`config.mk`:
```
export PLATFORM = ihp-sg13g2
export DESIGN_NAME = uart_tx_scheduler
export DESIGN_NICKNAME = d
export VERILOG_FILES = /design/src/rtl/uart_pkg.sv /design/src/rtl/rr_arbiter.sv /design/src/rtl/uart_tx_scheduler.sv
export SDC_FILE = /design/constraint.sdc
export NUM_CORES = 1
export LEC_CHECK = 0
export ABC_AREA = 1
export BUFFER_PORTS_ARGS = -buffer_cell sg13g2_buf_2
export CAP_MARGIN = 20
export CORE_ASPECT_RATIO = 2
export CORE_UTILIZATION = 49
export DETAILED_ROUTE_END_ITERATION = 8
export HOLD_SLACK_MARGIN = 0.06
export PLACE_DENSITY = 0.79
export RECOVER_POWER = 50
export SETUP_SLACK_MARGIN = 0.15
export SYNTH_ARGS = -nofsm -noshare
export SYNTH_HDL_FRONTEND = slang
export SYNTH_HIERARCHICAL = 1
export SYNTH_SLANG_ARGS = --single-unit
```
`constraint.sdc`:
```
create_clock -name clk -period 0.82 [get_ports clk]
set_input_delay 0.123 -clock clk [delete_from_list [all_inputs] [get_ports clk]]
set_output_delay 0.123 -clock clk [all_outputs]
set_load 0.01 [all_outputs]
```
`src/rtl/uart_pkg.sv`:
```
// Shared types and widths for the UART transmit scheduler slice.
package uart_pkg;
  localparam int BYTE_W = 8;
  localparam int WORD_W = 32;

  typedef enum logic [1:0] {IDLE, ISSUE, WAIT_BUSY, WAIT_DONE} sched_state_t;
endpackage

```
`src/rtl/rr_arbiter.sv`:
```
// Combinational round-robin arbiter: one-hot grant to the first valid index
// strictly after the pointer, wrapping modulo NUM_REQ.
module rr_arbiter #(
  parameter int NUM_REQ = 2,
  parameter int REQ_W   = (NUM_REQ > 1) ? $clog2(NUM_REQ) : 1
) (
  input  logic [NUM_REQ-1:0] i_valid,
  input  logic [REQ_W-1:0]   i_ptr,
  output logic [NUM_REQ-1:0] o_grant,
  output logic [REQ_W-1:0]   o_idx,
  output logic               o_any
);
  always_comb begin
    o_grant = '0;
    o_idx   = '0;
    o_any   = 1'b0;
    // Indices above the pointer win first; the second pass handles the wrap.
    for (int i = 0; i < NUM_REQ; i++) begin
      if (!o_any && i_valid[i] && (i > int'(i_ptr))) begin
        o_any = 1'b1;
        o_idx = REQ_W'(i);
      end
    end
    for (int i = 0; i < NUM_REQ; i++) begin
      if (!o_any && i_valid[i]) begin
        o_any = 1'b1;
        o_idx = REQ_W'(i);
      end
    end
    if (o_any) o_grant[o_idx] = 1'b1;
  end
endmodule

```
`src/rtl/uart_tx_scheduler.sv`:
```
// Shares one UART byte transmitter between NUM_REQ requesters; each accepted
// word of 1-4 bytes is sent LSB-first, one tx_ok per byte.
module uart_tx_scheduler
  import uart_pkg::*;
#(
  parameter int NUM_REQ = 2,
  parameter int REQ_W   = (NUM_REQ > 1) ? $clog2(NUM_REQ) : 1
) (
  input  logic                          clk,
  input  logic                          reset,
  input  logic [NUM_REQ-1:0]            i_req_valid,
  input  logic [NUM_REQ-1:0][WORD_W-1:0] i_req_data,
  input  logic [NUM_REQ-1:0][1:0]       i_req_nbytes,
  output logic [NUM_REQ-1:0]            o_req_ready,
  output logic [BYTE_W-1:0]             o_tx_data,
  output logic                          o_tx_ok,
  input  logic                          i_tx_busy,
  output logic [REQ_W-1:0]              o_grant_id,
  output logic                          o_idle
);
  sched_state_t       r_state, w_next;
  logic [WORD_W-1:0]  r_buf;
  logic [1:0]         r_cnt;
  logic [REQ_W-1:0]   r_grant, r_ptr;
  logic [NUM_REQ-1:0] w_grant;
  logic [REQ_W-1:0]   w_idx;
  logic               w_any;

  rr_arbiter #(.NUM_REQ(NUM_REQ), .REQ_W(REQ_W)) u_arb (
    .i_valid (i_req_valid),
    .i_ptr   (r_ptr),
    .o_grant (w_grant),
    .o_idx   (w_idx),
    .o_any   (w_any)
  );

  always_ff @(posedge clk) begin
    if (reset) r_state <= IDLE;
    else       r_state <= w_next;
  end

  always_comb begin
    w_next = r_state;
    case (r_state)
      IDLE:      if (w_any) w_next = ISSUE;
      ISSUE:     if (!i_tx_busy) w_next = WAIT_BUSY;
      WAIT_BUSY: if (i_tx_busy) w_next = WAIT_DONE;
      WAIT_DONE: if (!i_tx_busy) w_next = (r_cnt == 2'd0) ? IDLE : ISSUE;
      default:   w_next = IDLE;
    endcase
  end

  always_comb begin
    o_req_ready = (r_state == IDLE) ? w_grant : '0;
    o_tx_ok     = (r_state == ISSUE) && !i_tx_busy;
    o_idle      = (r_state == IDLE);
  end

  // Pointer starts at the last index so requester 0 is first after reset.
  always_ff @(posedge clk) begin
    if (reset) begin
      r_buf   <= '0;
      r_cnt   <= '0;
      r_grant <= '0;
      r_ptr   <= REQ_W'(NUM_REQ - 1);
    end else begin
      case (r_state)
        IDLE: if (w_any) begin
          r_buf   <= i_req_data[w_idx];
          r_cnt   <= i_req_nbytes[w_idx];
          r_grant <= w_idx;
          r_ptr   <= w_idx;
        end
        WAIT_DONE: if (!i_tx_busy && r_cnt != 2'd0) begin
          r_buf <= r_buf >> BYTE_W;
          r_cnt <= r_cnt - 2'd1;
        end
        default: ;
      endcase
    end
  end

  assign o_tx_data  = r_buf[BYTE_W-1:0];
  assign o_grant_id = r_grant;
endmodule

```
`ihp-sg13g2_excerpts/config.mk`:
```
# Some lines of ihp-sg13g2/config.mk
# A value set with ?= is a default, which the design's own settings replace.
export DONT_USE_CELLS += \
sg13g2_lgcp_1 \
sg13g2_sighold \
sg13g2_slgcp_1 \
sg13g2_dfrbp_2
export MIN_ROUTING_LAYER    ?= Metal2
export MAX_ROUTING_LAYER    ?= Metal5
```
`ihp-sg13g2_excerpts/tech.lef`:
```
# Some lines of ihp-sg13g2/lef/sg13g2_tech.lef
LAYER Metal2
  TYPE ROUTING ;
  DIRECTION VERTICAL ;
  PITCH 0.48 ;
  WIDTH 0.20 ;
END Metal2
LAYER Metal3
  TYPE ROUTING ;
  DIRECTION HORIZONTAL ;
  PITCH 0.42 ;
  WIDTH 0.20 ;
END Metal3
LAYER Metal4
  TYPE ROUTING ;
  DIRECTION VERTICAL ;
  PITCH 0.48 ;
  WIDTH 0.20 ;
END Metal4
LAYER Metal5
  TYPE ROUTING ;
  DIRECTION HORIZONTAL ;
  PITCH 0.42 ;
  WIDTH 0.20 ;
END Metal5
# Some lines of ihp-sg13g2/lef/sg13g2_stdcell.lef
SITE CoreSite
  CLASS CORE ;
  SIZE 0.48 BY 3.78 ;
END CoreSite
```
`ihp-sg13g2_excerpts/setRC.tcl`:
```
# Some lines of ihp-sg13g2/setRC.tcl
# kohm/um and pF/um, for estimates until the routed wires are extracted.
set_layer_rc -layer Metal2 -resistance 2.53519E-03 -capacitance 1.69121E-04
set_layer_rc -layer Metal3 -resistance 1.54329E-03 -capacitance 1.82832E-04
set_layer_rc -layer Metal4 -resistance 6.31424E-04 -capacitance 1.66454E-04
set_layer_rc -layer Metal5 -resistance 6.84051E-04 -capacitance 8.57431E-05
set_wire_rc -signal -resistance 2.07259E-03 -capacitance 1.73072E-04
set_wire_rc -clock -resistance 2.48603E-03 -capacitance 1.44812E-04
```
`ihp-sg13g2_excerpts/cells.lib`:
```
/* An excerpt, not the whole library; the values are those that the flow read. It holds, for a
   selection of cell families, the type with the most instances after synthesis of the first run. It
   also covers part of the worst setup path after synthesis of the first run. Some of that path's
   arcs have their delay table, in full. Everything else is left out. */
/* ihp-sg13g2/lib/sg13g2_stdcell_typ_1p20V_25C.lib */
library (sg13g2_stdcell_typ_1p20V_25C) {
  delay_model : table_lookup;
  capacitive_load_unit (1,pf);
  leakage_power_unit : "1pW";
  time_unit : "1ns";
  voltage_unit : "1V";
  input_threshold_pct_fall : 50;
  input_threshold_pct_rise : 50;
  nom_temperature : 25;
  nom_voltage : 1.2;
  output_threshold_pct_fall : 50;
  output_threshold_pct_rise : 50;
  slew_lower_threshold_pct_fall : 20;
  slew_lower_threshold_pct_rise : 20;
  slew_upper_threshold_pct_fall : 80;
  slew_upper_threshold_pct_rise : 80;
  operating_conditions (sg13g2_stdcell_typ_1p20V_25C) {
    process : 1;
    temperature : 25;
    voltage : 1.2;
  }
  lu_table_template (TIMING_DELAY_7x7ds1) {
    variable_1 : input_net_transition;
    variable_2 : total_output_net_capacitance;
  }
  cell (sg13g2_buf_1) {
    area : 7.2576;
    cell_leakage_power : 110.317;
    pin (X) {
      direction : "output";
      function : "A";
      max_capacitance : 0.3;
    }
    pin (A) {
      direction : "input";
      capacitance : 0.00226339;
      rise_capacitance : 0.00229273;
      fall_capacitance : 0.00223405;
    }
  }
  cell (sg13g2_dfrbpq_1) {
    area : 48.9888;
    cell_leakage_power : 510.516;
    pin (Q) {
      direction : "output";
      function : "IQ";
      max_capacitance : 0.3;
    }
    pin (CLK) {
      direction : "input";
      capacitance : 0.00276968;
      rise_capacitance : 0.00296935;
      fall_capacitance : 0.00253673;
    }
    pin (D) {
      direction : "input";
      capacitance : 0.00141962;
      rise_capacitance : 0.00140953;
      fall_capacitance : 0.00142972;
    }
    pin (RESET_B) {
      direction : "input";
      capacitance : 0.00508666;
      rise_capacitance : 0.00509659;
      fall_capacitance : 0.00507838;
    }
    ff (IQ,IQN) {
      clear : "RESET_B'";
      clocked_on : "CLK";
      next_state : "D";
    }
  }
  cell (sg13g2_inv_2) {
    area : 7.2576;
    pin (Y) {
      direction : "output";
      function : "!(A)";
      max_capacitance : 0.6;
      timing () {
        related_pin : "A";
        timing_sense : negative_unate;
        timing_type : combinational;
        cell_rise (TIMING_DELAY_7x7ds1) {
          index_1 ("0.0186, 0.0966, 0.174, 0.3294, 0.6408, 1.263, 2.5074");
          index_2 ("0.001, 0.0468, 0.078, 0.1296, 0.216, 0.36, 0.6");
          values ( \
            "0.0178818, 0.0843021, 0.127549, 0.198992, 0.318416, 0.517816, 0.849262", \
            "0.0336635, 0.126716, 0.171697, 0.243441, 0.362913, 0.562381, 0.893961", \
            "0.0413265, 0.160105, 0.210484, 0.285225, 0.40538, 0.604393, 0.936297", \
            "0.0504743, 0.212087, 0.275556, 0.362528, 0.490817, 0.692684, 1.02415", \
            "0.0607632, 0.287058, 0.372857, 0.486796, 0.641531, 0.862875, 1.20346", \
            "0.0707555, 0.383972, 0.507, 0.661913, 0.86813, 1.14253, 1.5285", \
            "0.0768273, 0.504002, 0.678295, 0.903117, 1.18919, 1.56176, 2.05379" \
          );
        }
      }
    }
    pin (A) {
      direction : "input";
      capacitance : 0.00567488;
      rise_capacitance : 0.0057764;
      fall_capacitance : 0.00557335;
    }
  }
  cell (sg13g2_nand2_1) {
    area : 7.2576;
    cell_leakage_power : 81.2456;
    pin (Y) {
      direction : "output";
      function : "!(A*B)";
      max_capacitance : 0.3;
    }
    pin (A) {
      direction : "input";
      capacitance : 0.00288593;
      rise_capacitance : 0.00292764;
      fall_capacitance : 0.00284422;
    }
    pin (B) {
      direction : "input";
      capacitance : 0.00297812;
      rise_capacitance : 0.00309603;
      fall_capacitance : 0.0028602;
    }
  }
  cell (sg13g2_nand3_1) {
    area : 9.072;
    pin (Y) {
      direction : "output";
      function : "!(A*B*C)";
      max_capacitance : 0.3;
      timing () {
        related_pin : "A";
        timing_sense : negative_unate;
        timing_type : combinational;
        cell_rise (TIMING_DELAY_7x7ds1) {
          index_1 ("0.0186, 0.0966, 0.174, 0.3294, 0.6408, 1.263, 2.5074");
          index_2 ("0.001, 0.0234, 0.039, 0.0648, 0.108, 0.18, 0.3");
          values ( \
            "0.0256186, 0.0893872, 0.132626, 0.204086, 0.323584, 0.523091, 0.854981", \
            "0.0492942, 0.132368, 0.176997, 0.248766, 0.368561, 0.568178, 0.900278", \
            "0.0610425, 0.166523, 0.216295, 0.290763, 0.410918, 0.610094, 0.942383", \
            "0.0764684, 0.219743, 0.282208, 0.3685, 0.496372, 0.6983, 1.03041", \
            "0.093772, 0.296743, 0.380926, 0.493789, 0.64748, 0.868578, 1.20932", \
            "0.109851, 0.394886, 0.516224, 0.669968, 0.874703, 1.14801, 1.53438", \
            "0.116703, 0.512206, 0.685813, 0.909425, 1.19502, 1.56868, 2.06045" \
          );
        }
      }
    }
    pin (A) {
      direction : "input";
      capacitance : 0.00287977;
      rise_capacitance : 0.00291574;
      fall_capacitance : 0.0028438;
    }
    pin (B) {
      direction : "input";
      capacitance : 0.00300949;
      rise_capacitance : 0.00311491;
      fall_capacitance : 0.00290407;
    }
    pin (C) {
      direction : "input";
      capacitance : 0.00297917;
      rise_capacitance : 0.00310025;
      fall_capacitance : 0.00285809;
    }
  }
  cell (sg13g2_nor2_1) {
    area : 7.2576;
    cell_leakage_power : 82.9235;
    pin (Y) {
      direction : "output";
      function : "!(A+B)";
      max_capacitance : 0.3;
    }
    pin (A) {
      direction : "input";
      capacitance : 0.00304068;
      rise_capacitance : 0.00301218;
      fall_capacitance : 0.00306918;
    }
    pin (B) {
      direction : "input";
      capacitance : 0.00291906;
      rise_capacitance : 0.00299277;
      fall_capacitance : 0.00284534;
    }
  }
}
```
* The excerpt's cells in the synthesized netlist of the first run
** Cells by type
- nand2_1 :: count 146, total area 1059.6 um2
- nor2_1 :: count 68, total area 493.5 um2
- dfrbpq_1 :: count 38, total area 1861.6 um2
- nand3_1 :: count 37, total area 335.7 um2
- buf_1 :: count 13, total area 94.3 um2
- inv_2 :: count 2, total area 14.5 um2
- types not in the excerpt (15) :: count 91, total area 925.3 um2
- all cells :: count 395, total area 4784.6 um2

* Cell delays on the worst setup path before layout of the first run
Ideal clock, no wire load.
** Start of the path
- Kind :: reg-to-reg
- Launch clock arrival :: 0.0000 ns
** Arcs
- dfrbpq_1 :: arc CLK -> Q, edge in and out rise -> rise, slew at the input 0.0000 ns, fanout 3, load 0.0152 pF, cell delay 0.1887 ns, output arrival 0.1887 ns
- a21oi_2 :: arc A2 -> Y, edge in and out rise -> fall, slew at the input 0.0717 ns, fanout 2, load 0.0058 pF, cell delay 0.0706 ns, output arrival 0.2593 ns
- buf_4 :: arc A -> X, edge in and out fall -> fall, slew at the input 0.0421 ns, fanout 9, load 0.0272 pF, cell delay 0.0920 ns, output arrival 0.3512 ns
- inv_2 :: arc A -> Y, edge in and out fall -> rise, slew at the input 0.0361 ns, fanout 7, load 0.0197 pF, cell delay 0.0510 ns, output arrival 0.4022 ns
- buf_2 :: arc A -> X, edge in and out rise -> rise, slew at the input 0.0496 ns, fanout 10, load 0.0293 pF, cell delay 0.1145 ns, output arrival 0.5168 ns
- nand2_1 :: arc A -> Y, edge in and out rise -> fall, slew at the input 0.0706 ns, fanout 1, load 0.0028 pF, cell delay 0.0541 ns, output arrival 0.5709 ns
- nand3_1 :: arc A -> Y, edge in and out fall -> rise, slew at the input 0.0387 ns, fanout 1, load 0.0029 pF, cell delay 0.0376 ns, output arrival 0.6085 ns
- nand2_1 :: arc A -> Y, edge in and out rise -> fall, slew at the input 0.0364 ns, fanout 1, load 0.0029 pF, cell delay 0.0435 ns, output arrival 0.6520 ns
- nand2_1 :: arc B -> Y, edge in and out fall -> rise, slew at the input 0.0324 ns, fanout 1, load 0.0029 pF, cell delay 0.0368 ns, output arrival 0.6888 ns
- nand2_1 :: arc A -> Y, edge in and out rise -> fall, slew at the input 0.0300 ns, fanout 1, load 0.0028 pF, cell delay 0.0415 ns, output arrival 0.7302 ns
- nor2_1 :: arc B -> Y, edge in and out fall -> rise, slew at the input 0.0425 ns, fanout 1, load 0.0014 pF, cell delay 0.0449 ns, output arrival 0.7752 ns
** At the end point
- Data arrival time :: 0.7752 ns
- Data required time :: 0.6992 ns
- Setup slack :: -0.0760 ns

==> results by group, run 1 <==
GRT
  – GRT overflow: 0
  – Pin count of the biggest net entering global routing: 9
  – First-pass GRT wire length: 17.5 mm
  – Initial antenna violation count: 0
  – All-Layer GR Usage: 0.0870
  – Vias in the first global route: 2,806

Worst setup path
  – RR Startpoint: r_ptr
  – Critical Path Max Stage Delay: 0.19 ns
  – CP endpoint kind: flop
  – Worst EP required: 0.92 ns
  – Register-to-register setup slack: -0.22 ns
  – R2R Path End: r_buf[9]
  – CP max stage cell: dfrbpq_2
  – Worst Path Buf+Inv: 3
  – Critical Path Source: r_ptr
  – Worst-path cell chain: a21oi_2 > buf_8 > buf_16 > buf_8 > nand2_2 > nand3_1 > nand2_1 > nand2_1 > nand2_2 > nor2_2
  – Delay-heaviest family, CP: simple AND/OR/NAND/NOR gates
  – Critical path startpoint category: flop
  – WS Path Type: flop to flop
  – Crit Path Max Fanout: 6
  – Critical Path AT: 1.15 ns
  – Reg2Reg Depth: 10

CTS
  – Worst skew pair latency: 0.23 ns
  – Clock-pin slew on the worst setup and hold paths: 0.04 ns
  – Clock Tree Buf Depth: 2
  – H-tree Lvls: 3
  – CTS root buf: buf_4
  – Hold bufs inserted after CTS: 0
  – Number of CTS-inserted buffers: 9
  – TritonCTS clock tree: built
  – Sink Count: 38

Placement
  – Count of input and output buffers: 85
  – Placed Cells: 549
  – Dpl cell area: 6200 um^2
  – GPL Wtd Cong: 0.541
  – DP Wirelength: 8.55 mm

Die
  – # Taps: 0
  – Die Area: 18,300 um^2
  – Std-Cell Rows: 36
  – Core ar.: 9470 um^2
  – Io pins: 86
  – Initial Util: 0.505
  – Die Wd: 105 um
  – DIE HEIGHT: 175 um

Routing
  – Routed Wire Length: 12.5 mm
  – Vias per inst: 5.17
  – TritonRoute pass-1 iters: 4
  – Routed wire length per instance: 21.5 um
  – Post-DRT Antenna Nets: 0
  – # DRC: 0
  – Via count: 2,993
  – Detailed Route Iter0 Violations: 262

Logic synthesis
  – Mapped Area: 4780 um^2
  – Synth Instances: 395
  – Yosys reg bits: 38
  – Synth warn: 4
  – Register area share after synthesis: 0.389
  – Syn_area_per_cell: 12.1 um^2
  – Yosys cell types: 21

STA
  – Endpoints failing setup: 41
  – Max-fanout violation count: 0
  – Worst-margin pin slew: 0.189 ns
  – Post-route worst setup slack: -0.224 ns
  – Max-slew violation count: 0
  – Clk_skew: 0.00635 ns
  – Relative slew slack: 0.925
  – Period utilization: 1.27
  – Minimum clock period: 1.04 ns
  – Fmax: 958 MHz
  – RSZ-0062 raised after global routing: true
  – Final Hold Fails: 0

Layout
  – Ant diodes: 0
  – Post-route cell area: 7190 um^2
  – Fraction of layout cells with a size suffix above 1: 0.383
  – Number of fill cells: 424
  – Layout area overhead: 50.2%
  – Nets@finish: 647
  – Finished Layout Cells: 579

Power
  – Total power: 5.62 mW
  – Power Dens Cells: 782 nW/um^2
  – IR drop worst, VDD: 11.7 mV
  – LEAKAGE: 209 nW

Outcome
  – Status: finished, violations left
  – Failing checks: setup timing

Min path
  – Min-Delay Path Class: input pin to flop
  – Hold Crit Depth: 3
  – Hold Path Sink: o_grant_id
  – Hold Startpoint: reset

Run
  – Max cap viols: 0
==> cell usage after synthesis (all sizes together) <==
cell	number	share of area
nand2	152	0.24
nor2	69	0.11
nand2b	42	0.080
dfrbpq	38	0.39
nand3	37	0.070
buf	32	0.076
inv	10	0.013
a21oi	6	0.013
nor2b	6	0.012
nor3	1	0.0019
tiehi	1	0.0015
xnor2	1	0.0030
==> where the power goes <==
part / total, mW / internal [mW] / switching (mW)
clock: 0.948 / 0.478 / 0.469
combinational: 1.74 / 0.935 / 0.802
sequential: 2.94 / 2.84 / 0.0911
==> area by class of cell <==
cell class / instances / area (um^2) / share of cell area
clock buffers: 14 / 167 / 0.0232
clock inverters: 2 / 10.9 / 0.00151
inverters: 10 / 109 / 0.0151
multi-input cells: 314 / 2720 / 0.379
flip-flops and latches: 38 / 1870 / 0.261
tie cells: 38 / 276 / 0.0384
repair buffers: 163 / 2030 / 0.283
==> what timing repair did <==
action	in CTS	in global routing
resized for setup	38	78
setup endpoints to repair	41	47
pin swaps	30	54
setup buffers	10	4
hold endpoints to repair	0	0
==> logic make-up (layout without fill, tap and decap cells) <==
logic type,Yosys count,count (layout),synth area share
XOR/XNOR,1,1,0.00303
buffers and inverters,42,189,0.0895
AND/OR/NAND/NOR,307,307,0.504
other,1,38,0.00152
AO/OA/AOI/OAI,6,6,0.0125
flip-flops,38,38,0.389
==> through the flow <==
step | TNS [ns] | hold slack [ns] | worst slack, ns | util
detailed placement | -5.79 | 0.295 | -0.189 | 0.654
global placement | -4.29 | 0.293 | -0.142 | 0.654
finish | -6.68 | 0.152 | -0.224 | 0.759
floorplan | -0.432 | 0.176 | -0.0144 | -
CTS | -5.66 | 0.130 | -0.185 | 0.715
global route | -9.06 | 0.150 | -0.270 | 0.759
==> cells in the final DEF, fill, tap and decap left out <==
cell type,n
xnor2_1,1
buf_8,22
tiehi,38
nor2b_2,4
inv_8,1
nor2_1,58
buf_2,94
nand2_1,99
buf_16,7
nor2_2,11
nand2b_1,42
dfrbpq_1,32
inv_16,1
buf_4,16
buf_1,38
a21oi_2,4
a21oi_1,2
dfrbpq_2,6
inv_2,1
nand3_1,37
inv_4,2
nor3_1,1
nand2_2,53
nor2b_1,2
inv_1,7
==> worst max-delay path by stage <==
stage          slack (ns)  depth (start not counted)        endpoint
6_report            -0.22                         10        r_buf[9]
5_1_grt             -0.27                         10        r_buf[9]
4_1_cts             -0.19                          5  o_req_ready[1]
3_3_place_gp        -0.14                         11       r_buf[30]
2_1_floorplan       -0.01                          7        r_buf[2]
3_5_place_dp        -0.19                         11       r_buf[10]
==> layer usage <==
| layer | global-route usage | vias up | routed length [um] |
|---|---|---|---|
| Metal3 | 0.113 | 140 | 4330 |
| Metal2 | 0.250 | 1293 | 7240 |
| Metal4 | 0.000771 | 0 | 895 |
| Metal1 | - | 1560 | - |
| Metal5 | 0 | - | 0 |
==> flip-flops by register name (all words and copies together) (netlist names) <==
signal and cells:
o_grant_id 1, r_buf 32, r_cnt 2, r_ptr 1, r_state 2
==> worst min-delay path, stage by stage <==
cell and delay (ns):
buf_2 0.06, buf_1 0.11, a21oi_1 0.05
(Power assumes the default switching activity.)
==> run 2, diff against run 1 <==
BUFFER_PORTS_ARGS = -buffer_cell sg13g2_buf_1   (was -buffer_cell sg13g2_buf_2)
HOLD_SLACK_MARGIN = default   (was 0.06)
SKIP_CTS_REPAIR_TIMING = 1   (was default)
==> run 2 against run 1 <==
  * Via count down 6.4%
  * Worst setup slack got worse by 0.0083 ns
  * Largest power group unchanged
  * Global-route usage shrank 0.89 points
  * Largest cell class unchanged
  * Total power down 5.1%
  * Critical path depth is the same
  * Fmax decreased by 0.79%
  * Die area stayed put
  * Final cell count up 0.52%
  * Worst hold slack improved by 0.0044 ns
  * Highest routed layer unchanged
  * The flow still finishes with violations (setup timing)
==> results by group, run 2 (synthesis gave the netlist of run 1 again) <==
STA
  – Clk_skew: 0.00342 ns (-0.00293 ns)
  – RSZ-0062 raised after global routing: true
  – Max-fanout violation count: 0 (unchanged)
  – Endpoints failing setup: 39 (-4.9%)
  – Setup TNS Final: -6.91 ns (-0.227 ns)
  – Minimum clock period: 1.05 ns (+0.00832 ns)
  – Final hold slack: 0.156 ns (+0.00439 ns)
  – Worst-margin pin slew: 0.175 ns (-0.0140 ns)
  – Fmax: 950 MHz (-0.79%)
  – Relative slew slack: 0.930 (+0.00558)
  – Period utilization: 1.28 (+0.0102)
  – Final Hold Fails: 0 (unchanged)
  – Post-route worst setup slack: -0.232 ns (-0.00832 ns)
  – Max-slew violation count: 0 (unchanged)

Routing
  – Detailed Route Iter0 Violations: 127 (-52%)
  – Metal3 WL: 3.76 mm (-13%)
  – Routed Wire Length: 10.6 mm (-15%)
  – Via count: 2,800 (-6.4%)
  – Wire length on Metal2: 6.57 mm (-9.3%)
  – Highest routed layer: Metal4
  – TritonRoute pass-1 iters: 5 (+1)
  – Vias per inst: 4.81 (-6.9%)
  – Post-DRT Antenna Nets: 0 (unchanged)
  – Routed wire length per instance: 18.2 um (-15%)
  – # DRC: 0 (unchanged)
  – DR WL Metal4: 288 um (-68%)

Layout
  – Most common cell after layout, fill and taps aside: nand2_1
  – Nets@finish: 650 (+0.46%)
  – Biggest regs: r_buf x32, r_cnt x2, r_state x2
  – Layout area overhead: 41.8%
  – Flip-flop count of the largest register after layout: 32 (unchanged)
  – Finished Core Util: 0.716 (-0.0425)
  – Fraction of layout cells with a size suffix above 1: 0.196 (-0.188)
  – Most frequent cells in the layout: nand2_1, buf_1, nor2_1, nand2b_1, tiehi
  – Ant diodes: 0 (unchanged)
  – Biggest register: r_buf

CTS
  – H-tree Lvls: 3 (unchanged)
  – Worst skew pair latency: 0.22 ns (about the same)
  – Clock Tree Buf Depth: 2 (unchanged)
  – Sink Count: 38 (unchanged)
  – TritonCTS clock tree: built
  – Clock-pin slew on the worst setup and hold paths: 0.04 ns (about the same)
  – Number of CTS-inserted buffers: 9 (unchanged)
  – CTS root buf: buf_4

Run
  – Max cap viols: 0 (unchanged)

Outcome
  – Status: finished, violations left
  – Failing checks: setup timing

Die
  – DIE HEIGHT: 175 um (unchanged)
  – Initial Util: 0.505 (unchanged)
  – Io pins: 86 (unchanged)
  – Die Area: 18,300 um^2 (unchanged)
  – Die Wd: 105 um (unchanged)
  – # Taps: 0 (unchanged)
  – Core ar.: 9470 um^2 (unchanged)
  – Std-Cell Rows: 36 (unchanged)

Worst setup path
  – Crit Path Max Fanout: 7 (+1)
  – Worst EP required: 0.92 ns (about the same)
  – Critical Path AT: 1.15 ns (about the same)
  – CP endpoint kind: flop
  – WS Path Type: flop to flop
  – Critical path startpoint category: flop

GRT
  – Vias in the first global route: 2,711 (-3.4%)
  – All-Layer GR Usage: 0.0781 (-0.00890)
  – Pin count of the biggest net entering global routing: 9 (unchanged)
  – Initial antenna violation count: 0 (unchanged)
  – First-pass GRT wire length: 16.0 mm (-8.8%)
  – GRT overflow: 0 (unchanged)

Placement
  – Count of input and output buffers: 85 (unchanged)
  – GPL Wtd Cong: 0.544 (+0.59%)
  – DP Wirelength: 8.29 mm (-3.0%)
  – Pre-CTS setup slack: -0.210 ns (-0.0202 ns)

Power
  – Clk pwr share: 0.175 (+0.006)
  – IR drop worst, VDD: 13.9 mV (+19%)
  – Gate power share: 0.276 (-0.033)
  – LEAKAGE: 217 nW (+3.9%)
  – Power Dens Cells: 786 nW/um^2 (+0.53%)
  – Power Internal: 4.09 mW (-3.9%)
  – Total power: 5.33 mW (-5.1%)
  – Sw Share: 0.233 (-0.00982)
  – Reg power frac: 0.549 (+0.027)
  – P_sw: 1.24 mW (-9.0%)

Min path
  – Min-Delay Path Class: input pin to flop
## run 2: cell count changes in the layout (fill, tap and decap cells not counted), moves of 3 or more
cell	delta
buf_1	+82
buf_16	-3
buf_2	-75
buf_4	+3
buf_8	-4
nand2_1	+26
nand2_2	-26
## run 2: power groups by stage
stage / sequential [mW] / clock, mW / combinational [mW]
after global placement: 2.94 / 0 / 1.18
after global routing: 2.95 / 1.05 / 1.62
after CTS: 2.92 / 0.949 / 1.22
after floorplan: 2.93 / 0 / 0.862
after detailed placement: 2.95 / 0 / 1.21
final: 2.93 / 0.933 / 1.47
## run 2: worst paths after layout
| check | slack [ns] | depth (start not counted) | end | startpoint |
|---|---|---|---|---|
| worst max-delay path | -0.23 | 10 | r_buf[1] | r_ptr |
| worst min-delay path | 0.16 | 4 | r_state[0] | i_tx_busy |
| worst max register to register | -0.23 | 10 | r_buf[1] | r_ptr |
| worst min register to register | 0.30 | 2 | r_buf[2] | r_buf[2] |
## run 2: critical path: stages (launching register included)
cell and delay, ns:
dfrbpq_2 0.19, a21oi_2 0.15, buf_2 0.12, buf_8 0.08, buf_2 0.09, nand2_1 0.06, nand3_1 0.05, nand2_1 0.05
nand2_1 0.04, nand2_1 0.05, nor2_1 0.05
## run 2: through the flow
stage               cell area, um^2  cells
floorplan                      5160    432
global placement               6090    553
detailed placement             6090    553
CTS                            6270    569
global route                   6780    582
finish                         6780    582
## run 2: routing by layer
| layer | up-vias | track usage |
|---|---|---|
| Metal1 | 1568 | - |
| Metal2 | 1176 | 0.224 |
| Metal3 | 56 | 0.102 |
| Metal4 | 0 | 0 |
| Metal5 | - | 0 |
## run 2: layout make-up
| cell class | count | area, um^2 |
|---|---|---|
| inverters | 10 | 83.5 |
| tie cells | 38 | 276 |
| fillers | 467 | 2690 |
| repair buffers | 166 | 1760 |
| multi-input cells | 314 | 2610 |
| clock inverters | 2 | 10.9 |
| clock buffers | 14 | 167 |
| flip-flops and latches | 38 | 1870 |
